--- src/rtl/cache_fill_arbiter.sv ---
`default_nettype none
// ============================================================================
// Module      : cache_fill_arbiter
// Description : Round-robin arbiter that serves cache block misses from
//               several requesters and sequences block fills from a pipelined
//               word-wide memory into the granted port's cache array.
// Revision    : 1.0 - initial release
// ============================================================================
module cache_fill_arbiter #(
    parameter int NUM_PORTS       = 2,
    parameter int ADDR_W          = 16,
    parameter int DATA_W          = 16,
    parameter int WORDS_PER_BLOCK = 8,
    parameter int WORD_BYTES      = 2
) (
    input  logic                               clk,
    input  logic                               rst,
    input  logic [NUM_PORTS-1:0]               miss_req,
    input  logic [NUM_PORTS*ADDR_W-1:0]        miss_addr,
    output logic [NUM_PORTS-1:0]               stall,
    output logic                               mem_rd,
    output logic [ADDR_W-1:0]                  mem_addr,
    input  logic                               mem_valid,
    input  logic [DATA_W-1:0]                  mem_rdata,
    output logic [NUM_PORTS-1:0]               fill_we,
    output logic [$clog2(WORDS_PER_BLOCK)-1:0] fill_word,
    output logic [DATA_W-1:0]                  fill_data,
    output logic [ADDR_W-1:0]                  fill_base,
    output logic [NUM_PORTS-1:0]               fill_done,
    output logic                               busy
);

    localparam int c_word_w = $clog2(WORDS_PER_BLOCK);
    localparam int c_cnt_w  = c_word_w + 1;
    localparam int c_port_w = (NUM_PORTS > 1) ? $clog2(NUM_PORTS) : 1;
    localparam int c_off_w  = $clog2(WORDS_PER_BLOCK * WORD_BYTES);

    localparam logic [ADDR_W-1:0]   c_align_mask = {ADDR_W{1'b1}} << c_off_w;
    localparam logic [ADDR_W-1:0]   c_word_step  = ADDR_W'(WORD_BYTES);
    localparam logic [c_cnt_w-1:0]  c_words      = c_cnt_w'(WORDS_PER_BLOCK);
    localparam logic [c_cnt_w-1:0]  c_last_word  = c_cnt_w'(WORDS_PER_BLOCK - 1);
    localparam logic [c_port_w-1:0] c_last_port  = c_port_w'(NUM_PORTS - 1);

    typedef enum logic [1:0] {
        IDLE = 2'd0,
        FILL = 2'd1,
        DONE = 2'd2
    } state_t;

    state_t                r_state;
    state_t                w_state_nxt;
    logic [c_port_w-1:0]   r_grant;
    logic [c_port_w-1:0]   r_rr_ptr;
    logic [ADDR_W-1:0]     r_fill_base;
    logic [ADDR_W-1:0]     r_mem_addr;
    logic [c_cnt_w-1:0]    r_issue_cnt;
    logic [c_cnt_w-1:0]    r_rcv_cnt;

    logic                  w_any;
    logic [c_port_w-1:0]   w_sel;
    logic [ADDR_W-1:0]     w_sel_addr;
    logic [NUM_PORTS-1:0]  w_grant_oh;
    logic                  w_grant_now;
    logic                  w_accept;

    // Round-robin pick: scan a doubled request vector starting at the pointer
    // so the first hit in the window [ptr, ptr+NUM_PORTS) wins.
    always_comb begin
        w_any = 1'b0;
        w_sel = '0;
        for (int k = 0; k < 2 * NUM_PORTS; k++) begin
            if (!w_any && (k >= int'(r_rr_ptr)) && (k < int'(r_rr_ptr) + NUM_PORTS)
                && miss_req[k % NUM_PORTS]) begin
                w_any = 1'b1;
                w_sel = c_port_w'(k % NUM_PORTS);
            end
        end
    end

    // Miss address of the port currently winning arbitration.
    always_comb begin
        w_sel_addr = '0;
        for (int p = 0; p < NUM_PORTS; p++) begin
            if (w_sel == c_port_w'(p)) begin
                w_sel_addr = miss_addr[p*ADDR_W +: ADDR_W];
            end
        end
    end

    for (genvar p = 0; p < NUM_PORTS; p++) begin : g_grant_oh
        assign w_grant_oh[p] = (r_grant == c_port_w'(p));
    end

    // State register.
    always_ff @(posedge clk) begin
        if (rst) begin
            r_state <= IDLE;
        end else begin
            r_state <= w_state_nxt;
        end
    end

    // Next-state and strobe decode; responses outside FILL are dropped.
    always_comb begin
        w_state_nxt = r_state;
        w_grant_now = 1'b0;
        w_accept    = 1'b0;
        mem_rd      = 1'b0;
        fill_we     = '0;
        fill_done   = '0;
        case (r_state)
            IDLE: begin
                if (w_any) begin
                    w_grant_now = 1'b1;
                    w_state_nxt = FILL;
                end
            end
            FILL: begin
                mem_rd = (r_issue_cnt < c_words);
                if (mem_valid && (r_rcv_cnt < c_words)) begin
                    w_accept = 1'b1;
                    fill_we  = w_grant_oh;
                    if (r_rcv_cnt == c_last_word) begin
                        w_state_nxt = DONE;
                    end
                end
            end
            DONE: begin
                fill_done   = w_grant_oh;
                w_state_nxt = IDLE;
            end
            default: begin
                w_state_nxt = IDLE;
            end
        endcase
    end

    // Grant capture, address generation and issue/receive counting. The issue
    // address stops advancing on the last word so it holds the final address.
    always_ff @(posedge clk) begin
        if (rst) begin
            r_grant     <= '0;
            r_rr_ptr    <= '0;
            r_fill_base <= '0;
            r_mem_addr  <= '0;
            r_issue_cnt <= '0;
            r_rcv_cnt   <= '0;
        end else if (w_grant_now) begin
            r_grant     <= w_sel;
            r_rr_ptr    <= (w_sel == c_last_port) ? '0 : w_sel + c_port_w'(1);
            r_fill_base <= w_sel_addr & c_align_mask;
            r_mem_addr  <= w_sel_addr & c_align_mask;
            r_issue_cnt <= '0;
            r_rcv_cnt   <= '0;
        end else begin
            if (mem_rd) begin
                r_issue_cnt <= r_issue_cnt + c_cnt_w'(1);
                if (r_issue_cnt != c_last_word) begin
                    r_mem_addr <= r_mem_addr + c_word_step;
                end
            end
            if (w_accept) begin
                r_rcv_cnt <= r_rcv_cnt + c_cnt_w'(1);
            end
        end
    end

    assign mem_addr  = r_mem_addr;
    assign fill_base = r_fill_base;
    assign fill_word = r_rcv_cnt[c_word_w-1:0];
    assign fill_data = mem_rdata;
    assign busy      = (r_state != IDLE);
    assign stall     = miss_req & ~fill_done;

endmodule
`default_nettype wire

--- config.mk ---
export PLATFORM = ihp-sg13g2
export DESIGN_NAME = cache_fill_arbiter
export DESIGN_NICKNAME = d
export VERILOG_FILES = /design/src/rtl/cache_fill_arbiter.sv
export SDC_FILE = /design/constraint.sdc
export NUM_CORES = 1
export LEC_CHECK = 0
export ABC_AREA = 1
export CORE_UTILIZATION = 43
export DETAILED_ROUTE_END_ITERATION = 8
export DONT_BUFFER_PORTS = 1
export GPL_ROUTABILITY_DRIVEN = 1
export PLACE_DENSITY_LB_ADDON = 0.2
export SLEW_MARGIN = 20
export SYNTH_ARGS = -nofsm -noshare
export SYNTH_HDL_FRONTEND = slang
export SYNTH_SLANG_ARGS = --single-unit
--- constraint.sdc ---
create_clock -name clk -period 1.65 [get_ports clk]
set_input_delay 0.2475 -clock clk [delete_from_list [all_inputs] [get_ports clk]]
set_output_delay 0.2475 -clock clk [all_outputs]
set_load 0.005 [all_outputs]
==> results by group, run 1 <==
Min path
  – HP Class: in -> reg

Setup path
  – Critical path required time: between 1.5 and 2 ns
  – Crit start category: flop
  – Critical Path, Cell by Cell: nand2_2 -> nor3_2 -> nand4_1 -> nor3_2 -> buf_1 -> nand4_1 -> a21oi_1 -> nand2_1 -> nand2_1 -> a21oi_1 -> nor2_1
  – Worst EP arrival: 1.48 ns
  – CP peak stage delay: 0.23 ns
  – Worst Path Class, Setup: reg -> reg
  – Critical path's slowest cell: dfrbpq_1
  – Max FO, Critical Path: 4
  – Worst setup EP type: flop
  – Largest delay share family, worst path: simple AND/OR/NAND/NOR gates
  – Worst Path Buf+Inv: 1

Floorplan
  – Die span in y: 128 um
  – Well Taps: 0
  – Number of core rows: 24
  – Die X-Extent: 128 um
  – Core Box Area: 8400 sq um
  – Die footprint: 16,500 sq um
  – Initial Utilization: 44.5%
  – I/O Pins: between 100 and 150

Logic synthesis
  – Area leader, netlist: dfrbpq_1
  – Area fraction in compound gates after synthesis: 14.2%
  – Post-synthesis sequential area ratio: 51.1%
  – Ys flop type: dfrbpq_1
  – Mux cell area share after synthesis: 0%
  – Synth top area cells: dfrbpq_1 (51%), a21oi_1 (7.5%), nand2_1 (6.2%)
  – #FFs+latches synth: 39
  – Top cells by count, synth: dfrbpq_1 (39), nand2_1 (32), a21oi_1 (31), nor2_1 (30), buf_1 (29)
  – Post-synthesis simple-gate area fraction: a little under a quarter
  – Xor/xnor share of the synthesized area: 0.388%
  – Distinct cells, synth: 24
  – Syn. warnings: 1
  – Synthesized area per cell: between 10 and 15 sq um
  – Yosys top cell area share: 51.1%
  – Cell with the most instances after synthesis: dfrbpq_1
  – Main combinational cell family by area after synthesis: simple AND/OR/NAND/NOR gates
  – Gate Count Post-Synth: between 200 and 300
  – Cell Area, Synth: between 3000 and 4000 sq um

Timing
  – Period minus WS final: 1.37 ns
  – Final Cycle Share: between 80% and 90%
  – Slew Limit Fails: 0
  – Fin. Hold Viols: 0
  – Slew at the pin with the worst max-slew slack: 0.215 ns
  – Setup violations, final: 0
  – Setup Skew: 0.00273 ns
  – Final Hold Slack: around 0.07 ns
  – RSZ-0062 raised after global routing: false
  – Max Clk Rate: around 730 MHz
  – Total negative slack: 0 ns
  – Rel. slew slack: 91.4%
  – Max-fanout violation count: 0

CTS
  – # resized after CTS: 0
  – Htree depth: 3
  – Root Buffer: buf_4
  – Cts hold-fix bufs: 0
  – Post CTS Setup Buffer Count: 0
  – Clock Path Buffers: 2
  – Latest clock arrival within the worst-skew pair: 0.23 ns
  – CTS clk-pin slew, worst paths: 0.04 ns
  – # clock sinks: 39
  – TritonCTS Buffers: 9
  – CTS tree: built

Route
  – Pre-antenna DRT Iters: 4
  – Vias per cell: between 5 and 6
  – Antenna viol nets, final: 0
  – DRC errors left: 0
  – Initial detailed-routing violation count: 84
  – Final WL: 7020 um
  – Routed Metal3 length: 3460 um
  – Metal4 Wirelength: 52 um
  – WL Metal2: 3510 um
  – WL/cell: 24.0 um
  – Vias: 1,569

Pwr
  – Worst-case vdd ir drop: 4.21 mV
  – Leakage: 283 nW
  – PD cells: 490 nW/um^2

Place
  – Placed cell count: 282
  – PortBufs: 0
  – Global placer's final weighted congestion: between 0.4 and 0.5
  – Detailed-placement wirelength estimate: 5730 um

Finish
  – Non-filler cells, final: between 200 and 300
  – Area of the multi-input gates: 1410 sq um
  – Sequential Area: approximately 1900 sq um
  – Fillers: 526
  – Diodes inserted: 0
  – Nets@finish: 346
  – Share of post-route cells with drive strength above 1: 5.48%
  – Area Overhead vs Synth: 7.18%

GRT
  – Total global-route track usage: under 10%
  – Grt total ovfl: 0
  – First-pass GRT wire length: 10,800 um
  – Largest net degree at the start of global routing: 28
  – Vias in the first global route: 1,694
  – Initial antenna violation count: 0

Status
  – Run status: completed

Job
  – Max Cap Viol: 0
==> worst paths after layout <==
kind	from	slack (ns)	to	depth (start not counted)
worst max register to register	mem_addr[2]	0.28	mem_addr[13]	11
worst max-delay path	mem_addr[2]	0.28	mem_addr[13]	11
worst min register to register	r_issue_cnt[3]	0.30	r_issue_cnt[3]	2
worst min-delay path	rst	0.07	fill_base[5]	1
==> flip-flops by register name, indices dropped and copies added (netlist names) <==
register / cells
fill_base: 12
mem_addr: 15
r_grant: 1
r_issue_cnt: 4
r_rcv_cnt: 4
r_rr_ptr: 1
r_state: 2
==> placed cells by master (no fill, tap or decap), drive strengths merged, types with 2 or more instances in the layout <==
| master | count |
|---|---|
| nand2 | 34 |
| o21ai | 10 |
| nand3 | 10 |
| nor2 | 30 |
| dfrbpq | 39 |
| buf | 20 |
| a22oi | 12 |
| nand4 | 2 |
| tielo | 5 |
| a21oi | 31 |
| nor2b | 7 |
| inv | 28 |
| nand2b | 4 |
| and2 | 4 |
| tiehi | 39 |
| nor3 | 14 |
==> kinds of logic after synthesis <==
group / after synthesis
other cells: 2
simple gates: 105
buf+inv: 60
xor+xnor: 1
compound gates: 55
flops: 39
==> per-layer routing <==
layer / global-route usage, % / up-vias / part of all wire [%]
Metal2: 14.5 / 670 / 50
Metal1: - / 888 / -
Metal5: 0 / - / 0
Metal3: 10.2 / 11 / 49
Metal4: 0.0872 / 0 / 0.74
==> area by class of cell <==
class | count | share of cell area [%]
multi-input combinational | 161 | 35.2
tie | 44 | 7.96
timing repair buffer | 11 | 1.99
clock buffer | 9 | 3.26
clock inverter | 1 | 0.136
inverter | 27 | 3.76
sequential | 39 | 47.6
==> metrics by stage <==
step                utilization [%]  worst slack, ns  cell area (sq um)  total power [mW]
floorplan                         -            0.260               4050              1.54
global placement               46.1            0.296               3870              1.57
detailed placement             46.1            0.262               3870              1.57
CTS                            47.7            0.247               4010              1.98
global route                   47.7           0.0897               4010              2.05
finish                         47.7            0.280               4010              1.97
==> worst register-to-register path: cells and delay by family (launching register included) <==
family,cells,stage delay (ns)
AOI/OAI and AO/OA,2,0.14
DFF,1,0.23
buffers and inverters,1,0.14
and+or+nand+nor,8,0.74
==> report_power, final <==
group,switching (mW),total (mW),internal [mW]
clock network,0.211,0.413,0.201
logic,0.105,0.157,0.0525
registers,0.0393,1.40,1.36
(Power assumes the default switching activity.)
==> run 2: changes to the inputs <==
- clock period: 1.65 -> 1.26 ns (I/O delays scaled with it)
==> results by group, run 2 (same netlist as run 1, synthesis figures left out) <==
Status
  – Run status: completed

Floorplan
  – Core Box Area: 8400 sq um
  – I/O Pins: 112
  – Number of core rows: 24
  – Die X-Extent: ~130 um
  – Initial Utilization: 44.5%
  – Die span in y: 128 um
  – Die footprint: approximately 16,000 sq um
  – Well Taps: 0

GRT
  – Grt total ovfl: 0
  – Total global-route track usage: 6.40%
  – Largest net degree at the start of global routing: 28
  – Initial antenna violation count: 0
  – First-pass GRT wire length: 11,300 um
  – Vias in the first global route: 1,745

CTS
  – CTS tree: built
  – # clock sinks: 39
  – CTS clk-pin slew, worst paths: 0.05 ns
  – Htree depth: 3
  – Clock Path Buffers: 2
  – Latest clock arrival within the worst-skew pair: 0.23 ns
  – Root Buffer: buf_4
  – TritonCTS Buffers: 9

Setup path
  – Max FO, Critical Path: 3
  – Worst setup EP type: flop
  – Worst Path Class, Setup: reg -> reg
  – Critical path required time: roughly 1.4 ns
  – RR Endpoint: mem_addr[15]
  – Reg2reg start: mem_addr[2]
  – R2R depth: 10
  – Worst EP arrival: 1.36 ns
  – R2R Setup Slk: approximately 0.002 ns
  – Crit start category: flop

Finish
  – Diodes inserted: 0
  – Number of flip-flops in the largest register: 15
  – Area Overhead vs Synth: 14.8%
  – Fillers: 508
  – Share of post-route cells with drive strength above 1: 9.69%
  – Commonest non-fill, non-tap cell in the layout: tiehi
  – Sequential Area: 1920 sq um
  – Final core occ: 51.1%
  – Area of the multi-input gates: 1430 sq um
  – Final instance area: 4290 sq um
  – Nets@finish: 368
  – Commonest non-fill, non-tap cells in the layout: tiehi (39), dfrbpq_1 (36), nand2_1 (31)

Timing
  – Period minus WS final: 1.26 ns
  – Total negative slack: 0 ns
  – Final Cycle Share: 99.8%
  – Rel. slew slack: 92.3%
  – Setup violations, final: 0
  – Slew at the pin with the worst max-slew slack: 0.193 ns
  – Max Clk Rate: 795 MHz
  – RSZ-0062 raised after global routing: true
  – Setup Skew: just under 0.008 ns
  – Fin. Hold Viols: 0
  – Max-fanout violation count: 0
  – Slew Limit Fails: 0

Route
  – Vias: 1,705
  – Final WL: roughly 7700 um
  – DRC errors left: 0
  – Vias per cell: 5.33
  – Pre-antenna DRT Iters: 4
  – WL/cell: ~24 um
  – Initial detailed-routing violation count: 113
  – Antenna viol nets, final: 0

Place
  – Dpl cell area: between 4000 and 5000 sq um
  – PortBufs: 0
  – Global placer's final weighted congestion: 0.474
  – Detailed-placement wirelength estimate: 6150 um

Pwr
  – Sw Ratio: 18.6%
  – Switching power: 501 uW
  – Clock power share: 22.8%
  – PD cells: ~630 nW/um^2
  – Leakage: 268 nW
  – Internal: 2.19 mW
  – Combinational power share: under 10%
  – Part of the power in registers: 67.7%
  – Worst-case vdd ir drop: slightly below 6 mV

Min path
  – WHS Endpoint: mem_addr[13]
  – Hold path cells: 1
  – HP Class: in -> reg
  – Hold Crit Start: rst

Job
  – Max Cap Viol: 0
run 2: final cells by class:
| class | instances | share of cell area [%] |
|---|---|---|
| clock buffer | 15 | 4.06 |
| clock inverter | 1 | 0.127 |
| inverter | 27 | 3.51 |
| multi-input combinational | 161 | 33.4 |
| sequential | 39 | 44.6 |
| tie | 44 | 7.44 |
| timing repair buffer | 33 | 6.89 |
run 2: per-layer routing:
layer | track usage (%) | up-vias | routed length (um)
Metal2 | 16.3 | 747 | 4160
Metal1 | - | 930 | -
Metal5 | 0 | - | 0
Metal4 | 0.0291 | 0 | 144
Metal3 | 10.1 | 28 | 3430
run 2: critical path, cell delays in order, from the launching register on:
cell and delay [ns]:
dfrbpq_2 0.19, nand2_2 0.06, nor3_2 0.08, nand4_1 0.15, nor3_2 0.13, nand3_1 0.12, nor3_2 0.13, nand2_2 0.08
nand2_2 0.04, nand3_1 0.07, a21oi_1 0.08
run 2: timing repair:
item,CTS,global route
gates resized for setup,1,8
endpoints found under the hold margin,0,6
setup buffers,0,4
hold buffers,0,3
pin swaps,0,2
setup endpoints to repair,1,17
run 2: worst max path at each step:
stage,cells past startpoint,to,start
2_1_floorplan,11,mem_addr[13],mem_addr[2]
3_3_place_gp,11,mem_addr[13],mem_addr[2]
3_5_place_dp,11,mem_addr[13],mem_addr[2]
4_1_cts,10,mem_addr[15],mem_addr[2]
5_1_grt,10,mem_addr[14],mem_addr[1]
6_report,10,mem_addr[15],mem_addr[2]
run 2: power groups by stage:
stage          logic (mW)  registers (mW)  clock network (mW)
4_1_cts             0.238            1.82               0.637
5_1_grt             0.293            1.83               0.689
3_3_place_gp        0.232            1.84                   0
3_5_place_dp        0.237            1.85                   0
6_report            0.255            1.82               0.613
2_1_floorplan       0.184            1.83                   0
run 2: stage by stage:
step | worst slack, ns | hold WS [ns] | std cells | power (mW)
floorplan | -0.109 | 0.278 | 304 | 2.01
detailed placement | 0.0133 | 0.256 | 297 | 2.08
global route | -0.121 | -0.00261 | 320 | 2.81
CTS | 0.00180 | 0.00946 | 313 | 2.70
finish | 0.00198 | 0.0114 | 320 | 2.69
global placement | 0.0247 | 0.253 | 297 | 2.08
==> run 3: changes to the inputs <==
- ABC_AREA: 1 -> default
==> results by group, run 3 <==
Status
  – Run status: completed

Timing
  – Max Clk Rate: 845 MHz
  – Fin. Hold Viols: 0
  – Setup slack after layout: 0.0762 ns
  – Rel. slew slack: 92.0%
  – Slew at the pin with the worst max-slew slack: 0.201 ns
  – Setup Skew: ~0.0026 ns
  – Max-fanout violation count: 0
  – Setup violations, final: 0
  – Slew Limit Fails: 0
  – RSZ-0062 raised after global routing: true
  – Final Hold Slack: 0.0208 ns
  – Final Cycle Share: a little over nine tenths
  – Period minus WS final: 1.18 ns

Logic synthesis
  – Mux cell area share after synthesis: 0.927%
  – Post-synthesis sequential area ratio: 48.8%
  – Syn. warnings: 1
  – Post-synthesis simple-gate area fraction: about 22%
  – #FFs+latches synth: 39
  – Xor/xnor share of the synthesized area: 3.34%
  – Cell with the most instances after synthesis: dfrbpq_1
  – Gate Count Post-Synth: 254
  – Synth top area cells: dfrbpq_1 (49%), buf_1 (5.6%), nand2_1 (5.0%)
  – Area fraction in compound gates after synthesis: 15.0%
  – Distinct cells, synth: 30
  – Main combinational cell family by area after synthesis: simple AND/OR/NAND/NOR gates
  – Area leader, netlist: dfrbpq_1
  – Cell Area, Synth: 3920 sq um
  – Yosys top cell area share: 48.8%
  – Top cells by count, synth: dfrbpq_1 (39), buf_1 (30), nand2_1 (27), nor2_1 (23), a21oi_1 (20)
  – Ys flop type: dfrbpq_1
  – Synthesized area per cell: approximately 15 sq um

Route
  – WL/cell: 25.3 um
  – Final WL: 7650 um
  – Antenna viol nets, final: 0
  – Vias per cell: 5.68
  – DRC errors left: 0
  – Pre-antenna DRT Iters: 4
  – Initial detailed-routing violation count: approximately 120
  – Vias: about 1,700

Setup path
  – RR Endpoint: mem_addr[5]
  – Worst EP arrival: about 1.3 ns
  – Reg2reg start: r_state[0]
  – Crit start category: flop
  – Worst Path Class, Setup: reg -> reg
  – R2R Setup Slk: 0.08 ns
  – Worst setup EP type: flop
  – Critical path required time: approximately 1.3 ns
  – R2R depth: 6
  – Max FO, Critical Path: 6

Finish
  – Area Overhead vs Synth: 10.9%
  – Number of flip-flops in the largest register: 15
  – Commonest non-fill, non-tap cells in the layout: dfrbpq_1 (39), tiehi (39), nand2_1 (27)
  – Nets@finish: about 360
  – Sequential Area: between 1500 and 2000 sq um
  – Area of the multi-input gates: 1640 sq um
  – Diodes inserted: 0
  – Share of post-route cells with drive strength above 1: 8.25%
  – Fillers: 507

CTS
  – Root Buffer: buf_4
  – # clock sinks: 39
  – CTS clk-pin slew, worst paths: 0.04 ns
  – Htree depth: 3
  – Clock Path Buffers: 2
  – Latest clock arrival within the worst-skew pair: between 0.2 and 0.25 ns
  – Cts hold-fix bufs: 0
  – CTS tree: built
  – TritonCTS Buffers: 9

Job
  – Max Cap Viol: 0

Floorplan
  – Well Taps: 0
  – Core Box Area: between 8000 and 9000 sq um
  – I/O Pins: 112
  – Initial Utilization: around 45%
  – Number of core rows: 24
  – Die span in y: 130 um
  – Die footprint: 17,000 sq um
  – Die X-Extent: 130 um

GRT
  – Total global-route track usage: between 6 and 7%
  – Grt total ovfl: 0
  – Initial antenna violation count: 0
  – Vias in the first global route: approximately 1,800
  – Largest net degree at the start of global routing: 31
  – First-pass GRT wire length: 12,000 um

Pwr
  – Worst-case vdd ir drop: 7.26 mV
  – PD cells: between 500 and 600 nW/um^2
  – Leakage: 282 nW

Place
  – Setup WS pre-CTS: around 0.033 ns
  – Global placer's final weighted congestion: 0.545
  – Detailed-placement wirelength estimate: 6160 um
  – PortBufs: 0

Min path
  – WHS Endpoint: r_state[0]
  – HP Class: in -> reg
  – Hold path cells: 1
  – Hold Crit Start: rst
run 3: cell types whose count changed after synthesis, moves of 4 or more:
| cell | previous run | this run |
|---|---|---|
| inv_1 | 25 | 12 |
| a21oi_1 | 31 | 20 |
| a21o_1 | 1 | 9 |
| a221oi_1 | 1 | 8 |
| nor2_1 | 30 | 23 |
| nor3_1 | 11 | 5 |
| xor2_1 | 0 | 6 |
| nand2_1 | 32 | 27 |
| o21ai_1 | 10 | 5 |
| or2_1 | 0 | 5 |
| nand4_1 | 2 | 6 |
run 3: worst max path at each step:
stage / startpoint / endpoint / depth (start not counted)
3_3_place_gp: r_state[1] / mem_addr[5] / 6
5_1_grt: r_state[1] / mem_addr[5] / 6
2_1_floorplan: mem_addr[1] / mem_addr[12] / 5
4_1_cts: r_state[1] / mem_addr[5] / 6
3_5_place_dp: r_state[1] / mem_addr[5] / 6
6_report: r_state[0] / mem_addr[5] / 6
run 3: layout make-up:
cell class,count,share of cell area (%)
clock inverter,1,0.125
clock buffer,9,3.01
inverter,12,1.50
tie,44,7.35
multi-input combinational,165,37.7
timing repair buffer,33,6.35
sequential,39,44.0
run 3: worst max-delay path: stages, from the launching register on:
cell and delay, ns:
dfrbpq_1 0.19, or2_2 0.17, nor3_2 0.12, buf_2 0.14, a22oi_1 0.13, a21o_1 0.13, a221oi_1 0.15
run 3: timing repair:
action	in CTS	in global routing
setup buffers	0	4
endpoints found under the setup margin	0	10
resized for setup	0	9
run 3: stage by stage:
| stage | cells | utilization [%] | area (sq um) | TNS (ns) | power (mW) |
|---|---|---|---|---|---|
| 6_report | 303 | 50.4 | 4340 | 0 | 2.58 |
| 5_1_grt | 303 | 50.4 | 4340 | -0.0292 | 2.69 |
| 4_1_cts | 299 | 49.5 | 4270 | 0 | 2.59 |
| 3_5_place_dp | 289 | 47.9 | 4130 | 0 | 2.04 |
| 3_3_place_gp | 289 | 47.9 | 4130 | 0 | 2.04 |
| 2_1_floorplan | 296 | - | 4220 | 0 | 2.00 |
run 3: kinds of logic after synthesis:
kind of cell           after synthesis
AND/OR/NAND/NOR                    100
multiplexers                         2
buffers and inverters               48
AO/OA/AOI/OAI                       54
flip-flops                          39
XOR/XNOR                             9
other                                2
run 3: power by group:
part           switching (mW)  total, mW  internal [mW]
combinational           0.145      0.235         0.0900
clock                   0.281      0.545          0.264
sequential             0.0356       1.80           1.76
total                   0.462       2.58           2.11
run 3: metal layers:
metal   GRT usage, %  wire [um]  vias up
Metal1             -          -      930
Metal2          15.8       3940      770
Metal5             0          0        -
Metal3          10.5       3640       22
Metal4        0.0548         75        0
